## src/rtl/caracter_pkg.sv

```systemverilog
// caracter_pkg: shared constants for the "HOLA" text overlay.
//   X0_DEF / Y0_DEF   default top-left corner of the text box
//   GLYPH_W/GLYPH_H   glyph cell size in pixels
//   N_CHARS           number of glyphs in the box
//   FONT              64 x 8 font ROM contents, address {char, row}
//                     and bit 7 is the leftmost pixel of a row
package caracter_pkg;

    localparam int X0_DEF  = 288;
    localparam int Y0_DEF  = 232;
    localparam int GLYPH_W = 8;
    localparam int GLYPH_H = 16;
    localparam int N_CHARS = 4;

    localparam logic [7:0] FONT [0:N_CHARS*GLYPH_H-1] = '{
        // H
        8'h00, 8'h00, 8'hC6, 8'hC6, 8'hC6, 8'hC6, 8'hC6, 8'hFE,
        8'hFE, 8'hC6, 8'hC6, 8'hC6, 8'hC6, 8'hC6, 8'h00, 8'h00,
        // O
        8'h00, 8'h00, 8'h7C, 8'hC6, 8'hC6, 8'hC6, 8'hC6, 8'hC6,
        8'hC6, 8'hC6, 8'hC6, 8'hC6, 8'hC6, 8'h7C, 8'h00, 8'h00,
        // L
        8'h00, 8'h00, 8'hC0, 8'hC0, 8'hC0, 8'hC0, 8'hC0, 8'hC0,
        8'hC0, 8'hC0, 8'hC0, 8'hC0, 8'hC0, 8'hFE, 8'h00, 8'h00,
        // A
        8'h00, 8'h00, 8'h38, 8'h6C, 8'hC6, 8'hC6, 8'hC6, 8'hC6,
        8'hFE, 8'hC6, 8'hC6, 8'hC6, 8'hC6, 8'hC6, 8'h00, 8'h00
    };

endpackage

```

## src/rtl/caracter_font_rom.sv

```systemverilog
// caracter_font_rom: combinational font lookup.
//   addr  in  6  {char[1:0], glyph_row[3:0]}
//   data  out 8  font row word, bit 7 = leftmost pixel
module caracter_font_rom
    import caracter_pkg::*;
(
    input  logic [5:0] addr,
    output logic [7:0] data
);

    assign data = FONT[addr];

endmodule

```

## src/rtl/caracter.sv

```systemverilog
// caracter: fixed "HOLA" text overlay for the VGA pixel pipeline.
// Decodes the pixel coordinate into a glyph/row/column, looks up the
// font bit and registers the resulting colour for the DAC.
//   clk       pixel clock
//   rst       synchronous active-low reset (clears r/g/b only)
//   video_on  visible-area flag
//   pixel_x   current column, pixel_y current row
//   R, G, B   foreground colour
//   r, g, b   registered colour outputs (one cycle latency)
//   char, rowad, palabra, posicion, palabit  combinational debug lookups
// Build option: define CARACTER_BG_EN to paint the non-glyph pixels of
// the box in the inverse of the foreground colour.
module caracter
    import caracter_pkg::*;
#(
    parameter int X0 = X0_DEF,
    parameter int Y0 = Y0_DEF
) (
    input  logic       clk,
    input  logic       rst,
    input  logic       video_on,
    input  logic [9:0] pixel_x,
    input  logic [9:0] pixel_y,
    input  logic       R,
    input  logic       G,
    input  logic       B,
    output logic       r,
    output logic       g,
    output logic       b,
    output logic [1:0] char,
    output logic [5:0] rowad,
    output logic [7:0] palabra,
    output logic [2:0] posicion,
    output logic       palabit
);

    localparam logic [9:0] X0_V = 10'(X0);
    localparam logic [9:0] Y0_V = 10'(Y0);

    logic [9:0] dx;
    logic [9:0] dy;
    logic       in_box;
    logic [7:0] rom_data;
    logic [2:0] rgb_next;

    assign dx = pixel_x - X0_V;
    assign dy = pixel_y - Y0_V;

    // Offsets are only meaningful once the coordinate is at or past the
    // corner; the high offset bits being zero then bounds the box size.
    assign in_box = (pixel_x >= X0_V) && (dx[9:5] == 5'd0) &&
                    (pixel_y >= Y0_V) && (dy[9:4] == 6'd0);

    assign char     = in_box ? dx[4:3] : 2'd0;
    assign posicion = in_box ? dx[2:0] : 3'd0;
    assign rowad    = in_box ? {dx[4:3], dy[3:0]} : 6'd0;

    caracter_font_rom u_font_rom (
        .addr (rowad),
        .data (rom_data)
    );

    assign palabra = in_box ? rom_data : 8'd0;
    assign palabit = in_box & palabra[3'd7 - posicion];

    always_comb begin
        rgb_next = 3'b000;
        if (video_on && palabit) begin
            rgb_next = {R, G, B};
        end
`ifdef CARACTER_BG_EN
        else if (video_on && in_box) begin
            rgb_next = ~{R, G, B};
        end
`endif
    end

    always_ff @(posedge clk) begin
        if (!rst) begin
            {r, g, b} <= 3'b000;
        end else begin
            {r, g, b} <= rgb_next;
        end
    end

endmodule

```

## config.mk

```make
export PLATFORM = asap7
export DESIGN_NAME = caracter
export DESIGN_NICKNAME = d
export VERILOG_FILES = /design/src/rtl/caracter_pkg.sv /design/src/rtl/caracter_font_rom.sv /design/src/rtl/caracter.sv
export SDC_FILE = /design/constraint.sdc
export NUM_CORES = 1
export LEC_CHECK = 0
export ABC_AREA = 1
export BUFFER_PORTS_ARGS = -buffer_cell BUFx2_ASAP7_75t_R
export CORE_UTILIZATION = 54
export CORNER = TC
export CTS_CLUSTER_SIZE = 8
export DETAILED_ROUTE_END_ITERATION = 8
export PLACE_DENSITY = 0.87
export SYNTH_ARGS = -nofsm -noshare
export SYNTH_HDL_FRONTEND = slang
export SYNTH_SLANG_ARGS = --single-unit
```

## constraint.sdc

```tcl
# times in ps, capacitances in fF
create_clock -name clk -period 440 [get_ports clk]
set_input_delay 66 -clock clk [delete_from_list [all_inputs] [get_ports clk]]
set_output_delay 66 -clock clk [all_outputs]
set_load 1 [all_outputs]
```

# Word level (Yosys, flattened, before mapping)
# Memories as Yosys holds them, arrays and structs flattened.
# Cells that the tools add are included.
# totals
memories,1
word_cells,28
rom_bits,512
output_inout_bits,23
ff_bits,3
ramBits,0
input_bits,26
latch_bits,0
# op_classes
n_bitwise,2
n_eq_ne,0
reduce_logical,7
addsub,3
n_mul,0
shift,0
n_div,0
n_lt_le_gt_ge,4
mux,8
# mem_list
name,depth,word_bits,read_ports,rd_ports_with_merged_regs,write_ports,line_no,text
(name not given),64,8,1,0,0,caracter_font_rom.sv:11,assign data = FONT[addr];
# ops
operator,n
$mux W8,3
$ge A10 B8 Y1 const B,1
$ge A10 B9 Y1 const B,1
$sub A10 B8 Y10 const B,1
$sub A10 B9 Y10 const B,1
$ge A7 B7 Y1 const B,1
$not A6 Y7,1
$logic_not A6 Y1,1
$mux W6,1
$logic_not A5 Y1,1
$logic_and A1 B1 Y1,4
$lt A3 B4 Y1 const B,1
$bmux W1 S3,1
$mux W3,1
$sub A3 B3 Y3 const A,1
$mux W2,1
$reduce_and A2 Y1,1
$and A1 B1 Y1,1
$mux W1,1

# Logic depth before layout (Yosys ltp)
# Gate-level depths: netlist (run 1).
# logic_depth
word_depth,16
mapped_depth,16
depth_no_buf,15

# Hierarchy
# Synthesis (run 1) repeated with hierarchy kept, for this count alone.
# hier_totals
cells_unflattened,126
hier_area_um2,13.632
# modules_own_cells
module,seq_area_each_um2,cells_each,area_per_inst_um2,n_inst
caracter,0.875,75,8.281,1
caracter_font_rom,0.000,51,5.351,1

# Worst setup path before layout (run 1)
# OpenSTA, ideal clock, no wires.
# synth_path
path_kind,input port to output port
from,in pixel_x[5]
to,out palabit
required_ps,374.0
path_stages,12
path_buffers,1
path_slack_ps,39.6
arrival_ps,334.4
path_cell_list,AND2x2 NAND2x1 NOR2x1 BUFx8 NAND3x2 NOR2x1 OR3x1 OAI21x1 AOI21x1 OAI21x1 AOI21x1 AND2x2
# synth_via
elab_chain_cells,14
word_cells_on_any_way,17
classes_between,2 x add/sub; 1 x order compare; 7 x mux; 2 x bitwise; 4 x reduce/logical; 1 x memory
# synth_lines
element,line_no,text
"start, declared",caracter.sv:22,"input logic [9:0] pixel_x,"
$sub A10 B9 Y10,caracter.sv:46,assign dx = pixel_x - X0_V;
$logic_not A5 Y1,caracter.sv:51,assign in_box = (pixel_x >= X0_V) && (dx[9:5] == 5'd0) &&
$logic_and A1 B1 Y1 * (2 in series),caracter.sv:51,
$logic_and A1 B1 Y1 *,caracter.sv:52,(pixel_y >= Y0_V) && (dy[9:4] == 6'd0);
$mux W6,caracter.sv:56,"assign rowad = in_box ? {dx[4:3], dy[3:0]} : 6'd0;"
$not A6 Y7 (not written as such),caracter_font_rom.sv:11,
$mem_v2 Z64 W8,-,
$mux W8 (not written as such) (2 in series),caracter_font_rom.sv:11,
$mux W8,caracter.sv:63,assign palabra = in_box ? rom_data : 8'd0;
$bmux W1 S3,caracter.sv:64,assign palabit = in_box & palabra[3'd7 - posicion];
$mux W1 (not written as such),caracter.sv:64,
$and A1 B1 Y1 *,caracter.sv:64,
"end, declared",caracter.sv:34,output logic palabit
# Every way passes the cells marked *; elsewhere a longest branch is shown, timed or not. The select of a mux whose other input is x is not followed.

# Final worst setup path (run 1)
# layout_path
from,in pixel_y[3]
to,out palabra[7]
# layout_via
elab_chain_cells,9
word_cells_on_any_way,11
classes_between,1 x add/sub; 1 x order compare; 4 x mux; 1 x bitwise; 3 x reduce/logical; 1 x memory
# layout_lines
element,line_no,text
"start, declared",caracter.sv:23,"input logic [9:0] pixel_y,"
$sub A10 B8 Y10 or $ge A10 B8 Y1 (tied branches),"caracter.sv:47, caracter.sv:52",
$logic_not A6 Y1 or $logic_and A1 B1 Y1 (tied branches),"caracter.sv:52, caracter.sv:51",
$logic_and A1 B1 Y1,caracter.sv:52,
$mux W6,caracter.sv:56,
$not A6 Y7 (not written as such),caracter_font_rom.sv:11,
$mem_v2 Z64 W8,-,
$mux W8 (not written as such) (2 in series),caracter_font_rom.sv:11,
$mux W8 *,caracter.sv:63,
"end, declared",caracter.sv:32,"output logic [7:0] palabra,"
# Marks and branches as above.

==> results of run 1 <==
metal layers:
metal  vias up  share of wire [%]  global-route usage (%)
M1         757                  -                       -
M7           -                  0                       0
M6           0                  0                       0
M5           0                3.2                    1.22
M4          20                9.5                    2.83
M3          77                 49                    15.9
M2         869                 37                    15.5
state kept, by name (all words and copies together) (netlist names):
signal  flops
g           1
b           1
r           1
area by class of cell:
type	instances	area, µm²	area share (%)
clock buffers	4	0.292	1.11
inverters	39	1.82	6.96
multi-input cells	156	17.5	67.0
flip-flops and latches	3	0.875	3.34
well taps	44	1.28	4.90
tie cells	1	0.0437	0.167
repair buffers	56	4.33	16.5
timing repair:
item / 4_1_cts / 5_1_grt
gates resized for setup: 0 / 7
setup endpoints to repair: 0 / 3
setup buffers: 0 / 0
per-stage QoR:
stage               setup WS, ps  total power (W)
detailed placement          6.40        0.0000244
global placement            10.5        0.0000243
global route              -0.590        0.0000393
CTS                         6.37        0.0000375
floorplan                   39.6        0.0000197
finish                      8.30        0.0000381
kinds of logic after synthesis:
logic type	Yosys count	share of synthesized area [%]
xor+xnor	2	1.51
simple gates	99	49.6
compound gates	55	29.2
flops	3	4.13
buf+inv	54	15.4
other cells	1	0.206
path summary, 6_finish.rpt:
| kind | end | from | cells after the start | slack [ps] |
|---|---|---|---|---|
| worst max-delay path | palabra[7] | pixel_y[3] | 13 | 8 |
| worst min-delay path | b | B | 3 | 52 |
synthesized netlist by cell type (all sizes together):
master   n  area [µm²]
AOI21   22        2.57
OR3      3       0.262
OAI21   22        2.57
NOR3     2       0.321
INV     39        1.81
NOR2    35        3.24
AO21    10       0.875
DFFHQN   3       0.875
BUF     15        1.46
NAND3   10        2.13
TIELO    1      0.0437
AND3    15        1.44
AND2     7       0.612
NAND2   25        2.30
OR2      1      0.0875
XOR2     1       0.160
AND4     1       0.102
AOI211   1       0.175
XNOR2    1       0.160
worst max-delay path, delay by kind of cell:
kind	cells	cell delay, ps
AOI/OAI and AO/OA	2	50
buffers and inverters	4	76
and+or+nand+nor	7	171
power by group through the flow:
| stage | logic, W | registers (W) | clock network, W |
|---|---|---|---|
| 3_5_place_dp | 0.0000160 | 0.00000836 | 0 |
| 5_1_grt | 0.0000174 | 0.00000819 | 0.0000137 |
| 3_3_place_gp | 0.0000159 | 0.00000836 | 0 |
| 4_1_cts | 0.0000161 | 0.00000819 | 0.0000133 |
| 6_report | 0.0000166 | 0.00000820 | 0.0000132 |
| 2_1_floorplan | 0.0000113 | 0.00000836 | 0 |
==> reports/metrics.yaml, run 1 <==
vias: 1723
swShare_pct: 38.1
crit_type: "in -> out"
critical_path_required_ps: 374
fp.dieArea_um2: 68.3
m2Wirelength_um: 142
layout.core_utilization_pct: 71.0
final_cell_mix: "BUFx2_ASAP7_75t_R, INVx1_ASAP7_75t_R, NOR2x1_ASAP7_75t_R"
cts_tree: "done"
final_hold_violating_endpoints: 0
timing.critical_path.slowest_stage_cell: "OR3x1_ASAP7_75t_R"
cts_root_buf: "BUFx2_ASAP7_75t_R"
detailed_routing_iterations_pass_1: 2
holdCritPathClass: "in -> reg"
final.min_clock_period_ps: 432
maxSlewHeadroom_pct: 77.5
avgViaCountPerCell: 5.69
layout_worst_path_cycle_share_pct: 98.1
timing.fmax_mhz: 2320
grt_pass1_vias: 1695
drt-initial-drc-count: 26
detailroute.wirelength.m3_um: 188
die_h_um: 8.26
layout-drive-gt1-share_pct: 35.1
layout.filler_cells: 224
pin_count_of_the_biggest_net_entering_global_routing: 12
design.core.area_um2: 36.9
initial_core_util_pct: 57.4
placed_cells_incl_taps: 299
finalSetupViolations: 0
p_int_w: 0.0000235
netlist_instances: 214
routed_wl_um: 380
row_count: 22
num_antenna_cells: 0
power.share.combinational_pct: 43.7
antenna_violating_nets_post_route: 0
worst-slew-pin-transition_ps: 71.9
post_syn_nets: 240
worstPathMaxFanout: 5
crit_path_max_incr_delay_ps: 39
worst_setup_path_end_kind: "primary output"
globalRouteTotalUtil_pct: 7.38
synth.yosys.seq_area_share_pct: 4.13
grt_pass1_wl_um: 684
placement.io_buffers: 47
cts_max_level: 1
ys_ff_latch: 3
p_sw_w: 0.0000145
fin_worst_hold_slack_ps: 52.1
instances_no_fill: 303
layout_area_overhead_pct: 23.6
startpoint_type: "input port"
p_leak_nw: 24.6
die_x_um: 8.26
floorplan.io_pins: 49
cts-hold-fix-buffers: 0
powerDensity_nw_per_um2: 1450
cp_data_arrival_time_ps: 366
overflow: 0
post_drt_wl_per_cell_um: 1.25
yosys_warnings: 1
vdd_ir_drop_max_mv: 0.321
m4RoutedLength_um: 36
synth_cell_type_count: 29
maxSlewViolCount: 0
dp_hpwl_um: 355
clock_power_share_pct: 34.8
outcome: "finished clean"
detailed_place.area_um2: 25.3
drt_drc_violations_left: 0
maxCapViolations: 0
cp_cell_sequence: "BUFx2 > OR2x2 > AND3x4 > BUFx3 > NAND3x2 > NOR2x1 > OR3x1 > AO21x1 > AND2x2 > INVx1 > AO21x1 > NAND2x1 > BUFx2"
place_congestion: 0.498
cts.path.max_buffers: 2
syn_area_per_cell_um2: 0.0990
nets: 286
clkSinkCount: 3
mostFrequentLayoutCell: "BUFx2_ASAP7_75t_R"
clk_pin_slew_ps: 9
synth.cell_area_um2: 21.2
totalNegativeSetupSlack_ps: 0
seq_power_share_pct: 21.5
design_area_um2: 26.2
number_of_clock_buffers_inserted_by_tritoncts: 3
Power figures use the tool's default switching activity.
==> inputs of run 2 (changes only) <==
CORE_MARGIN = 2.5   (was unset)
CORE_UTILIZATION = 49   (was 54)
HOLD_SLACK_MARGIN = 10.0   (was unset)
PLACE_DENSITY = 0.86   (was 0.87)
SYNTH_HIERARCHICAL = 1   (was unset)
SYNTH_MINIMUM_KEEP_SIZE = 0   (was unset)
==> reports/metrics.yaml, run 2 <==
outcome: "finished with violations"
violations: "negative setup slack"
yosys_warnings: 33
rsz0062_at_grt: "yes"
avgViaCountPerCell: 5.40
final_cell_mix: "BUFx2_ASAP7_75t_R, BUFx3_ASAP7_75t_R, NOR2x1_ASAP7_75t_R"
synth_cell_type_count: 27
num_antenna_cells: 0
post_drt_wl_per_cell_um: 1.79
synth.most_common_cell: "NOR2x1_ASAP7_75t_R"
powerDensity_nw_per_um2: 1600
floorplan.io_pins: 49
cts.path.max_buffers: 2
worstPathMaxFanout: 7
nets: 222
grt_pass1_wl_um: 597
post_syn_nets: 152
ys_ff_latch: 3
mostFrequentLayoutCell: "BUFx2_ASAP7_75t_R"
placement.io_buffers: 47
maxSlewHeadroom_pct: 83.3
m2Wirelength_um: 110
initial_core_util_pct: 54.1
grt_pass1_vias: 1249
worst-slew-pin-transition_ps: 53.5
crit_type: "in -> out"
cp_data_arrival_time_ps: 386
pin_count_of_the_biggest_net_entering_global_routing: 13
vias: 1247
placed_cells_incl_taps: 222
syn_area_per_cell_um2: 0.108
dp_hpwl_um: 354
maxSlewViolCount: 0
globalRouteTotalUtil_pct: 4.25
drt_drc_violations_left: 0
design_power_total_w: 0.0000327
cts_tree: "done"
design.core.area_um2: 25.2
startpoint_type: "input port"
antenna_violating_nets_post_route: 0
synth_area_leaders: "NOR2x1_ASAP7_75t_R, OAI21x1_ASAP7_75t_R, AOI21x1_ASAP7_75t_R"
detailed_routing_iterations_pass_1: 3
maxCapViolations: 0
layout.filler_cells: 124
critical_path_required_ps: 374
totalNegativeSetupSlack_ps: -12.2
overflow: 0
die_x_um: 10.3
layout_worst_path_cycle_share_pct: 103
die_h_um: 10.3
yosysTopAreaCell: "NOR2x1_ASAP7_75t_R"
synth.cell_area_um2: 13.6
drt-initial-drc-count: 11
post-place-ws_ps: -14.3
post-synth-top-area-fraction_pct: 14.8
fp.dieArea_um2: 106
worst_setup_path_end_kind: "primary output"
holdCritPathClass: "in -> reg"
detailed_place.area_um2: 19.0
cts_max_level: 1
netlist_instances: 126
design_area_um2: 20.5
row_count: 18
final_hold_violating_endpoints: 0
vdd_ir_drop_max_mv: 1.18
post_synth_most_frequent_cells: "NOR2x1_ASAP7_75t_R, INVx1_ASAP7_75t_R, OAI21x1_ASAP7_75t_R"
synth.yosys.seq_area_share_pct: 6.42
cts-hold-fix-buffers: 0
routed_wl_um: 413
detailroute.wirelength.m3_um: 204
final.min_clock_period_ps: 452
layout-drive-gt1-share_pct: 58.5
p_leak_nw: 24.1
place_congestion: 0.485
m4RoutedLength_um: 65
instances_no_fill: 231
synthArstFlopShare_pct: 0
cts_root_buf: "BUFx2_ASAP7_75t_R"
timing.fmax_mhz: 2210
layout_area_overhead_pct: 50.2
post-route-worst-setup-slack_ps: -12.2
number_of_clock_buffers_inserted_by_tritoncts: 3
clk_pin_slew_ps: 10
dominantRegCellSynth: "DFFHQNx1_ASAP7_75t_R"
finalSetupViolations: 1
clkSinkCount: 3
[run 2: where the power goes]
group          internal [W]   total [W]    switching (W)  leakage, nW
logic            0.00000568   0.0000110       0.00000532         23.2
clock network    0.00000905   0.0000135       0.00000448        0.273
registers        0.00000818  0.00000818  0.0000000000319        0.656
[run 2: logic make-up after synthesis]
kind of cell	synth area share, %
compound gates	20.4
simple gates	54.7
flops	6.42
buf+inv	16.9
other cells	0.321
xor+xnor	1.28
[run 2: repair_timing]
action,4_1_cts,5_1_grt
resized for setup,2,17
pin swaps,1,18
setup endpoints to repair,1,1
setup buffers,0,5
[run 2: metal layers]
layer	vias up	share of wire, %	GRT usage [%]
M7	-	0	0
M6	0	0	0
M5	0	8.0	2.39
M4	26	16	3.59
M3	79	49	8.84
M2	623	27	6.05
M1	519	-	-
[run 2: metrics by stage]
| stage | hold slack [ps] | utilization, % |
|---|---|---|
| after global placement | 88.8 | 75.4 |
| final | 53.1 | 81.3 |
| after CTS | 53.4 | 77.0 |
| after global routing | 53.4 | 81.3 |
| after floorplan | 70.9 | - |
| after detailed placement | 89.2 | 75.4 |
[run 2: worst max-delay path, stage by stage]
cell	delay [ps]
BUFx2_ASAP7_75t_R	14
NOR2x1_ASAP7_75t_R	15
NAND2x2_ASAP7_75t_R	16
NOR2x2_ASAP7_75t_R	20
NAND2x2_ASAP7_75t_R	21
NOR2x2_ASAP7_75t_R	21
BUFx6f_ASAP7_75t_R	23
AO21x2_ASAP7_75t_R	28
NAND2x2_ASAP7_75t_R	18
AOI21x1_ASAP7_75t_R	23
NAND2x2_ASAP7_75t_R	18
AND4x1_ASAP7_75t_R	32
OAI21x1_ASAP7_75t_R	13
AOI21x1_ASAP7_75t_R	16
OR2x2_ASAP7_75t_R	22
BUFx3_ASAP7_75t_R	16
[run 2: worst paths after layout]
path,startpoint,to,slack [ps],depth (start not counted)
max,pixel_y[8],palabit,-12,16
min,G,g,53,3
[run 2: layout make-up]
class                   count  area, µm²  area share, %
tie cells                   1     0.0437          0.214
well taps                  36       1.05           5.13
multi-input cells          90       10.8           53.0
inverters                  24       1.27           6.20
repair buffers             73       6.09           29.8
clock buffers               4      0.292           1.42
flip-flops and latches      3      0.875           4.27
==> inputs of run 3 (changes only) <==
CELL_PAD_IN_SITES_DETAIL_PLACEMENT = 0   (was unset)
CELL_PAD_IN_SITES_GLOBAL_PLACEMENT = 1   (was unset)
CORE_UTILIZATION = 39   (was 49)
PLACE_DENSITY = 0.87   (was 0.86)
SYNTH_HIERARCHICAL = unset   (was 1)
SYNTH_MINIMUM_KEEP_SIZE = unset   (was 0)
==> reports/metrics.yaml, run 3 (same netlist as run 1, synthesis figures left out) <==
cp_data_arrival_time_ps: 360
grt_pass1_wl_um: 739
cts.path.max_buffers: 2
cts_root_buf: "BUFx2_ASAP7_75t_R"
routed_wl_um: 455
overflow: 0
finalSetupViolations: 0
layout_area_overhead_pct: 25.0
initial_core_util_pct: 41.4
clk_pin_slew_ps: 10
timing.critical_path.slowest_stage_cell: "OR3x1_ASAP7_75t_R"
grt_pass1_vias: 1565
totalNegativeSetupSlack_ps: 0
cp_cell_sequence: "BUFx2 > INVx2 > NOR2x2 > NAND2x1 > NOR2x1 > BUFx6f > NAND3x2 > NOR2x1 > OR3x1 > AO21x1 > AND2x2 > INVx1 > AO21x1 > NAND2x1 > BUFx2"
antenna_violating_nets_post_route: 0
mostFrequentLayoutCell: "BUFx2_ASAP7_75t_R"
worstPathMaxFanout: 5
num_antenna_cells: 0
layout.filler_cells: 321
holdCritPathClass: "in -> reg"
post_drt_wl_per_cell_um: 1.44
crit_type: "in -> out"
vdd_ir_drop_max_mv: 0.414
detailroute.wirelength.m3_um: 191
placement.io_buffers: 47
p_leak_nw: 25.2
m2Wirelength_um: 187
post-route-worst-setup-slack_ps: 14.2
maxCapViolations: 0
design_power_total_w: 0.0000379
design_area_um2: 26.5
layout-drive-gt1-share_pct: 35.4
fp.dieArea_um2: 153
nets: 290
startpoint_type: "input port"
design.core.area_um2: 51.2
maxSlewViolCount: 0
floorplan.io_pins: 49
critical_path_required_ps: 374
pin_count_of_the_biggest_net_entering_global_routing: 12
worst-slew-pin-transition_ps: 75.2
globalRouteTotalUtil_pct: 3.59
place_congestion: 0.541
powerDensity_nw_per_um2: 1430
detailed_place.area_um2: 25.5
final.min_clock_period_ps: 426
timing.fmax_mhz: 2350
critical_path.top_delay_family: "simple AND/OR/NAND/NOR gates"
layout_worst_path_cycle_share_pct: 96.8
avgViaCountPerCell: 5.50
cts_tree: "done"
maxSlewHeadroom_pct: 76.5
row_count: 26
outcome: "finished clean"
post-place-ws_ps: 5.96
drt-initial-drc-count: 6
drt_drc_violations_left: 0
vias: 1732
die_h_um: 12.4
m4RoutedLength_um: 52
critical_path.n_buffers_inverters: 5
final_cell_mix: "BUFx2_ASAP7_75t_R, INVx1_ASAP7_75t_R, NOR2x1_ASAP7_75t_R"
worst_setup_path_end_kind: "primary output"
final_hold_violating_endpoints: 0
cts_max_level: 1
clkSinkCount: 3
number_of_clock_buffers_inserted_by_tritoncts: 3
crit_path_max_incr_delay_ps: 41
dp_hpwl_um: 426
die_x_um: 12.4
detailed_routing_iterations_pass_1: 2
[run 3: cell types whose count changed in the layout (fill, tap and decap cells not counted), sizes merged, moves of 2 or more]
| cell | change |
|---|---|
| BUF | -13 |
| AND2 | +2 |
| OAI21 | +10 |
| AND3 | +6 |
| NAND3 | +5 |
| NAND2 | +9 |
| INV | +15 |
| AO21 | +9 |
| OR3 | +3 |
| AOI21 | +11 |
| NOR2 | +8 |
[run 3: power breakdown]
| part | switching [W] | internal (W) | total (W) |
|---|---|---|---|
| clock | 0.00000445 | 0.00000904 | 0.0000135 |
| combinational | 0.0000100 | 0.00000621 | 0.0000163 |
| sequential | 0.0000000000621 | 0.00000819 | 0.00000819 |
| total | 0.0000145 | 0.0000234 | 0.0000379 |
[run 3: final timing paths]
check	start	endpoint	slack, ps	cells after the start
min	B	b	52	3
max	pixel_x[8]	palabra[1]	14	15
[run 3: layout make-up]
class	count	area, µm²	share of cell area (%)
clock buffer	4	0.292	1.10
tie	1	0.0437	0.165
multi-input combinational	156	17.2	65.1
sequential	3	0.875	3.30
inverter	39	1.82	6.88
tap	52	1.52	5.73
timing repair buffer	60	4.68	17.7
[run 3: what timing repair did]
action	4_1_cts	5_1_grt
hold buffers	0	0
setup buffers	0	5
resized for setup	0	4
endpoints found under the setup margin	0	3
[run 3: stage by stage]
step | cells | util [%] | hold WS, ps
2_1_floorplan | 214 | - | 71.1
3_3_place_gp | 306 | 49.8 | 89.0
3_5_place_dp | 306 | 49.8 | 89.7
4_1_cts | 310 | 50.4 | 51.7
5_1_grt | 315 | 51.7 | 51.8
6_report | 315 | 51.7 | 51.9
[run 3: routing by layer]
| layer | GRT usage [%] | part of all wire, % |
|---|---|---|
| M2 | 8.18 | 41 |
| M3 | 6.18 | 42 |
| M4 | 2.02 | 11 |
| M5 | 1.20 | 5.3 |
| M6 | 0 | 0 |
| M7 | 0 | 0 |
